==> src/rtl/pipe_hazard_ctrl.sv <==
// pipe_hazard_ctrl
// Pipeline control for the 5-stage core. Sits between IF and ID and produces
// the shared stall, flush and issue controls.
//   - A shift-register scoreboard follows every issued instruction from EX
//     to WB. ID stalls on a read-after-write hazard against any pending write.
//   - A resolved redirect kills the younger stages.
//   - A halt request drains the pipe, then parks the core until reset.
//
// Build option:
//   HAZARD_WB_BYPASS_EN  The register file is write-first, so the WB entry
//                        no longer blocks readers. sb_busy_o still reports it.
//
// rst_i is asynchronous and active-low. While it is low, every output is
// forced to 0 even if ID/redirect inputs are active.
//
// state     | meaning
// ----------+----------------------------------------------------------
// ST_RUN    | normal operation, issue allowed
// ST_DRAIN  | halt accepted, ID frozen, in-flight work retires (DEPTH cycles)
// ST_HALTED | pipe empty and stopped, left only through reset

module pipe_hazard_ctrl #(
    parameter int NREG         = 16,
    parameter int DEPTH        = 3,
    parameter int FLUSH_STAGES = 3,
    parameter int R0_ZERO      = 1,
    localparam int RW          = $clog2(NREG),
    localparam int CW          = $clog2(DEPTH + 1)
) (
    input  logic                    clk_i,
    input  logic                    rst_i,
    input  logic                    hlt_i,
    input  logic                    id_valid_i,
    input  logic [RW-1:0]           id_rs_i,
    input  logic                    id_rs_used_i,
    input  logic [RW-1:0]           id_rt_i,
    input  logic                    id_rt_used_i,
    input  logic [RW-1:0]           id_rd_i,
    input  logic                    id_we_i,
    input  logic                    redirect_i,
    output logic                    stall_o,
    output logic [FLUSH_STAGES-1:0] flush_o,
    output logic                    issue_o,
    output logic                    halted_o,
    output logic [NREG-1:0]         sb_busy_o
);

    // Number of scoreboard entries, counted from EX, that can block a reader.
`ifdef HAZARD_WB_BYPASS_EN
    localparam int HZ_N = DEPTH - 1;
`else
    localparam int HZ_N = DEPTH;
`endif

    typedef enum logic [1:0] {
        ST_RUN    = 2'd0,
        ST_DRAIN  = 2'd1,
        ST_HALTED = 2'd2
    } state_e;

    typedef struct packed {
        logic          v;
        logic          we;
        logic [RW-1:0] rd;
    } sb_entry_t;

    state_e          state_q, state_d;
    logic [CW-1:0]   cnt_q, cnt_d;
    sb_entry_t       ent_q [DEPTH];
    sb_entry_t       ent_d [DEPTH];

    logic [NREG-1:0] busy_all;
    logic [NREG-1:0] busy_hz;
    logic            rs_hit;
    logic            rt_hit;
    logic            hazard;
    logic            running;
    logic            stall_raw;
    logic            issue_raw;

    // Decode pending destinations.
    // busy_all covers every entry. busy_hz covers only the entries that can
    // still block a reader, and ignores r0 when r0 is hard-wired to zero.
    always_comb begin
        busy_all = '0;
        busy_hz  = '0;
        for (int i = 0; i < DEPTH; i++) begin
            for (int r = 0; r < NREG; r++) begin
                if (ent_q[i].v && ent_q[i].we && (ent_q[i].rd == RW'(r))) begin
                    busy_all[r] = 1'b1;
                    if (i < HZ_N) begin
                        busy_hz[r] = 1'b1;
                    end
                end
            end
        end
        if (R0_ZERO != 0) begin
            busy_hz[0] = 1'b0;
        end
    end

    // Same-cycle RAW hazard check and the raw stall/issue decisions.
    // A redirect overrides a hazard: the ID instruction is being killed
    // anyway, so holding it would only delay the refetch.
    always_comb begin
        rs_hit    = id_rs_used_i & busy_hz[id_rs_i];
        rt_hit    = id_rt_used_i & busy_hz[id_rt_i];
        hazard    = id_valid_i & (rs_hit | rt_hit);
        running   = (state_q == ST_RUN);
        stall_raw = ~running | (hazard & ~redirect_i);
        issue_raw = id_valid_i & ~stall_raw & ~redirect_i & running;
    end

    // Output gating. Keeps every control at 0 while reset is asserted,
    // including issue/flush, which depend only on live inputs.
    always_comb begin
        stall_o   = stall_raw & rst_i;
        issue_o   = issue_raw & rst_i;
        halted_o  = (state_q == ST_HALTED) & rst_i;
        flush_o   = {FLUSH_STAGES{redirect_i & rst_i}};
        sb_busy_o = busy_all & {NREG{rst_i}};
    end

    // Scoreboard advance.
    // After the shift, entry k sits in stage EX+k. A redirect kills the
    // entries that now sit inside the flushed window beyond ID. When
    // FLUSH_STAGES is 2, only IF and ID are flushed and no entry is cleared.
    always_comb begin
        for (int i = 0; i < DEPTH; i++) begin
            ent_d[i] = '0;
        end
        for (int i = DEPTH - 1; i > 0; i--) begin
            ent_d[i] = ent_q[i-1];
        end
        if (issue_raw) begin
            ent_d[0].v  = 1'b1;
            ent_d[0].we = id_we_i;
            ent_d[0].rd = id_rd_i;
        end
        if (redirect_i) begin
            for (int i = 0; i < FLUSH_STAGES - 2; i++) begin
                ent_d[i] = '0;
            end
        end
    end

    // Halt sequencing.
    // Once accepted, the halt is sticky. The drain counter runs
    // 0..DEPTH-1, so exactly DEPTH drain cycles are spent in ST_DRAIN.
    always_comb begin
        state_d = state_q;
        cnt_d   = cnt_q;
        case (state_q)
            ST_RUN: begin
                if (hlt_i) begin
                    state_d = ST_DRAIN;
                    cnt_d   = '0;
                end
            end
            ST_DRAIN: begin
                cnt_d = cnt_q + 1'b1;
                if (cnt_q == CW'(DEPTH - 1)) begin
                    state_d = ST_HALTED;
                end
            end
            ST_HALTED: begin
                state_d = ST_HALTED;
            end
            default: begin
                state_d = ST_RUN;
                cnt_d   = '0;
            end
        endcase
    end

    // State, counter and scoreboard registers.
    always_ff @(posedge clk_i or negedge rst_i) begin
        if (!rst_i) begin
            state_q <= ST_RUN;
            cnt_q   <= '0;
            for (int i = 0; i < DEPTH; i++) begin
                ent_q[i] <= '0;
            end
        end else begin
            state_q <= state_d;
            cnt_q   <= cnt_d;
            for (int i = 0; i < DEPTH; i++) begin
                ent_q[i] <= ent_d[i];
            end
        end
    end

endmodule
==> config.mk <==
export PLATFORM = ihp-sg13g2
export DESIGN_NAME = pipe_hazard_ctrl
export DESIGN_NICKNAME = d
export VERILOG_FILES = /design/src/rtl/pipe_hazard_ctrl.sv
export SDC_FILE = /design/constraint.sdc
export NUM_CORES = 1
export LEC_CHECK = 0
export BUFFER_PORTS_ARGS = -buffer_cell sg13g2_buf_2
export CORE_AREA = 25 25 103 106
export CTS_CLUSTER_DIAMETER = 80
export CTS_CLUSTER_SIZE = 8
export DETAILED_ROUTE_END_ITERATION = 16
export DIE_AREA = 0 0 128 131
export HOLD_SLACK_MARGIN = 0.1
export MAX_ROUTING_LAYER = Metal4
export PLACE_DENSITY = 0.87
export SLEW_MARGIN = 10
export SYNTH_ARGS = -nofsm -noshare
export SYNTH_HDL_FRONTEND = slang
export SYNTH_SLANG_ARGS = --single-unit
==> constraint.sdc <==
create_clock -name clk_i -period 3.4 [get_ports clk_i]
set_input_delay 0.51 -clock clk_i [delete_from_list [all_inputs] [get_ports clk_i]]
set_output_delay 0.51 -clock clk_i [all_outputs]
set_load 0.005 [all_outputs]
==> results of run 1 <==
[state kept, by name (all words and copies together) (netlist names)]
name	count
cnt_q	2
ent_d	12
ent_q	6
state_q	2
[cell type report]
class	count	area (um2)	share of cell area, %
Clock inverter	2	10.9	0.296
Clock buffer	5	72.6	1.97
Multi-Input combinational cell	192	1950	52.9
Sequential cell	22	1080	29.3
Inverter	15	81.6	2.22
Timing Repair Buffer	57	488	13.3
[cells by family after synthesis]
group | synth area share (%)
and+or+nand+nor | 50.4
AOI/OAI and AO/OA | 7.24
muxes | 1.67
buffers and inverters | 7.13
xor gates and xnor gates | 0.446
DFF | 33.1
[power groups by stage]
stage	logic [mW]	registers, mW	clock network [mW]
after floorplan	0.0872	0.421	0
after global placement	0.114	0.425	0
after detailed placement	0.119	0.426	0
after CTS	0.119	0.422	0.111
after global routing	0.133	0.426	0.121
final	0.120	0.423	0.106
[worst reg2reg max path, stage delays in order (launching register included)]
cell and delay [ns]:
dfrbpq_1 0.19, nand3b_1 0.32, nor3_1 0.32, nor4_2 0.11
or3_1 0.14, a221oi_1 0.20, or4_1 0.27, nor2_2 0.08
[metal layers]
metal	track usage [%]	wire (um)	up-vias
Metal1	-	-	993
Metal2	15.7	3840	873
Metal3	8.14	2980	69
Metal4	0	376	0
Metal5	-	0	-
[worst max path at each step]
stage	from	endpoint	slack, ns	cells after the start
2_1_floorplan	id_rt_i[0]	issue_o	1.46	8
3_3_place_gp	id_rs_i[0]	issue_o	1.17	9
3_5_place_dp	id_rs_i[0]	issue_o	1.14	9
4_1_cts	ent_d[11]	issue_o	0.99	8
5_1_grt	ent_d[11]	issue_o	0.83	8
6_report	ent_d[0]	issue_o	0.99	8
[placed cells by master (no fill, tap or decap), types with 6 or more instances in the layout]
cell | synthesis | layout
buf_2 | 4 | 41
nand2b_1 | 10 | 10
o21ai_1 | 8 | 8
nand3b_1 | 9 | 9
buf_1 | 6 | 16
nor3_1 | 40 | 40
nand3_1 | 10 | 10
inv_1 | 15 | 17
and2_1 | 10 | 10
nand2_1 | 13 | 13
nor3_2 | 6 | 6
nor2b_1 | 8 | 8
nor4_1 | 13 | 13
dfrbpq_1 | 22 | 22
nor2_1 | 23 | 23
==> out/summary.txt, run 1 <==
status: completed
Final ANT Viol Nets: 0
CTS root buf: buf_4
Clk pwr share: 16.4%
Worst-path clk slew: 0.04 ns
RSZ-0062 raised after global routing: false
Slew Limit Fails: 0
initial core utilization: 53.1%
Crit Path Max Fanout: 8
GPL Wtd Cong: 0.641
Max Clk Rate: 0.414 GHz
Setup TNS Final: 0 ns
min setup slack post-route: 0.987 ns
Yosys warnings: 1
first-pass GRT wire length: 11000 um
post-synthesis sequential area ratio: 33.1%
Total Routing Usage GR: 7.97%
Hold Path Sink: ent_d[3]
final hold vios: 0
Pleak: 166 nW
global route overflow: 0
worst path required time: 2.89 ns
Die Y-Extent: 131 um
Crit Reg-Reg Startpoint: ent_d[0]
internal power: 0.508 mW
Post-Syn Nets: 262
crit path launch type: register
Post-route DRC: 0
routed vias/inst: 6.60
Max-Cap Viols: 0
Non-Filler Cell Area, Final: 0.00368 mm2
Die Area: 0.0168 mm2
# Taps: 0
worst hold slack: 0.219 ns
cts bufs inserted: 5
synthesized netlist cell count: 242
worst hold path type: register to register
reg2reg path depth: 7
R2R setup slack: 1.65 ns
worst-path cell chain: nand3b_1 > nor3_1 > nor4_2 > or3_1 > a221oi_1 > or4_1 > nor3_2 > buf_2
input/output buffers: 41
P_sw: 0.141 mW
share of cells above drive strength 1: 18.8%
Post-synth top cells: nor3_1, nor2_1, dfrbpq_1
final setup violation count: 0
worst path bufs/invs: 1
CP delay by family, top: simple AND/OR/NAND/NOR gates
CTS tree: done
peak supply drop: 2120 uV
kind of critical path: register to output pin
H-tree depth: 2
pre-CTS setup slack: 1.14 ns
top-count cell post-synth: nor3_1
CP max stage cell: nor3_1
P per Cell Area: 177 mW/mm2
via count: 1935
#FFs+latches synth: 22
Syn Area/Cell: 13.5 um2
CP endpoint kind: output pin
largest net degree at the start of global routing: 9
Tcrit/Tclk final: 71.0%
n_diodes: 0
Core Util, Final: 60.0%
worst slew pin tran: 0.391 ns
Yosys top cell area share: 33.1%
P&R area growth vs syn: 12.9%
ys flop type: dfrbpq_1
Hold Crit Start: ent_d[9]
cts hold-fix bufs: 0
drt wl/cell: 24.6 um
initial antenna violation count: 0
leading area contributor after synthesis: dfrbpq_1
top cells by area, synth: dfrbpq_1, nor3_1, nor2_1, nor4_1, nand3b_1
Worst slew margin: 84.4%
core area: 0.00613 mm2
Period minus WS final: 2.41 ns
row count: 21
WL final: 7200 um
WHS Path Cells: 0
Final Non-Filler Cells: 293
Resize count post-CTS: 0
Yosys cell types: 30
power share of the combinational group: 18.5%
clock sinks: 22
Synth Cell Area: 0.00326 mm2
Clk Latency, worst-skew pair: 0.18 ns
Pwr Total: 0.650 mW
post-CTS setup buffer count: 0
sw frac: 21.7%
final net count: 313
placed cell areas: 0.00359 mm2
r2r endpoint: ent_d[11]
Post-DP HPWL: 6050 um
number of global-route vias before repair: 1741
fillers: 360
1st-iter DRT viols: 113
CP peak stage delay: 0.32 ns
placed cells: 286
sequential share of power: 65.1%
1st-pass router iterations: 4
Max clock buf depth: 2
Setup Skew: 0.00145 ns
io pins: 42
Die X: 128 um
Worst EP arrival: 1.90 ns
max-fanout violation count: 0
Note: power is estimated with default switching activity, not from simulation.
==> inputs of run 2 (changes only) <==
Clock period 3.4 ns to 2.4 ns, I/O delays scaled along.
==> run 2 against run 1 <==
Effect of this change: core utilization stayed put; register-to-register slack got worse by 0.95 ns; sequential power grew 41%; flip-flop and latch count unchanged; via count is 1.5% higher; die area is the same; critical endpoint unchanged.
==> out/summary.txt, run 2 (synthesis results as in run 1) <==
io pins: 42
Worst EP arrival: 1.84 ns
P&R area growth vs syn: 12.9%
Resize count post-CTS: 0
max-fanout violation count: 0
commonest non-fill, non-tap cells in the layout: buf_2, nor3_1, nor2_1, dfrbpq_1, inv_1
Setup Skew: 0.00113 ns
1st-pass router iterations: 4
final net count: 313
cts hold-fix bufs: 0
largest net degree at the start of global routing: 9
worst hold path type: register to register
input/output buffers: 41
Setup TNS Final: 0 ns
P per Cell Area: 249 mW/mm2
row count: 21
peak supply drop: 2870 uV
Slew Limit Fails: 0
number of global-route vias before repair: 1873
routed vias/inst: 6.70
Worst-path clk slew: 0.04 ns
CP endpoint kind: output pin
GPL Wtd Cong: 0.643
global route overflow: 0
via count: 1964
share of cells above drive strength 1: 18.8%
Die X: 128 um
final setup violation count: 0
Max clock buf depth: 2
core area: 0.00613 mm2
sequential cell area: 0.00108 mm2
crit path launch type: register
initial antenna violation count: 0
fillers: 356
Clk Latency, worst-skew pair: 0.18 ns
Max-Cap Viols: 0
1st-iter DRT viols: 166
multi-input logic area: 0.00195 mm2
max reg flops: 12
Crit Path Max Fanout: 8
initial core utilization: 53.1%
CTS tree: done
worst hold slack: 0.210 ns
# Taps: 0
H-tree depth: 2
Die Y-Extent: 131 um
most common cell after layout, fill and taps aside: buf_2
Post-route DRC: 0
n_diodes: 0
final hold vios: 0
status: completed
WL final: 7270 um
cts bufs inserted: 5
clock sinks: 22
Final ANT Viol Nets: 0
Period minus WS final: 2.20 ns
Tcrit/Tclk final: 91.7%
worst slew pin tran: 0.378 ns
placed cell areas: 0.00359 mm2
worst path required time: 2.04 ns
RSZ-0062 raised after global routing: false
Total Routing Usage GR: 8.27%
drt wl/cell: 24.8 um
Post-DP HPWL: 6170 um
Max Clk Rate: 0.454 GHz
Pleak: 165 nW
Die Area: 0.0168 mm2
CTS root buf: buf_4
post-CTS setup buffer count: 0
Worst slew margin: 84.9%
first-pass GRT wire length: 11400 um
Non-Filler Cell Area, Final: 0.00368 mm2
kind of critical path: register to output pin
run 2: cell counts in the layout (fill, tap and decap cells not counted):
Identical to the previous run, type by type.
run 2: final timing paths:
check / from / to / slack (ns) / cells after the start
worst min-delay path: ent_d[9] / ent_d[3] / 0.21 / 0
worst max-delay path: ent_d[4] / issue_o / 0.20 / 8
worst min register to register: ent_d[9] / ent_d[3] / 0.21 / 0
max in group asynchronous: rst_i / ent_d[1] / 1.43 / 4
worst max register to register: ent_d[4] / ent_d[7] / 0.70 / 7
min in group asynchronous: rst_i / state_q[1] / 0.51 / 2
run 2: area by class of cell:
class,instances,area share [%]
clock buffer,5,1.97
sequential,22,29.3
timing repair buffer,57,13.3
multi-input combinational,192,52.9
inverter,15,2.22
clock inverter,2,0.296
run 2: layer usage:
metal	track usage, %	up-vias	routed length (um)
Metal1	-	996	-
Metal2	15.7	859	3650
Metal3	8.83	109	3060
Metal4	0.109	0	554
Metal5	-	-	0
run 2: through the flow:
stage                     instances  worst slack [ns]  power (mW)  util, %
after floorplan                 242             0.763       0.720        -
after global placement          286             0.433       0.765     58.6
after detailed placement        286             0.390       0.771     58.6
after CTS                       293             0.234       0.919     60.0
after global routing            293            0.0256       0.961     60.0
final                           293             0.199       0.916     60.0
run 2: report_power, final:
part | switching [mW] | internal, mW
logic | 0.0962 | 0.0729
clock network | 0.0700 | 0.0790
registers | 0.0293 | 0.568
total | 0.195 | 0.720
run 2: critical path, cell delays in order, from the launching register on:
cell	delay (ns)
dfrbpq_1	0.20
nand3b_1	0.31
nor3_1	0.28
nor4_2	0.10
or3_1	0.15
a221oi_1	0.19
or4_1	0.26
nor3_2	0.08
buf_2	0.08
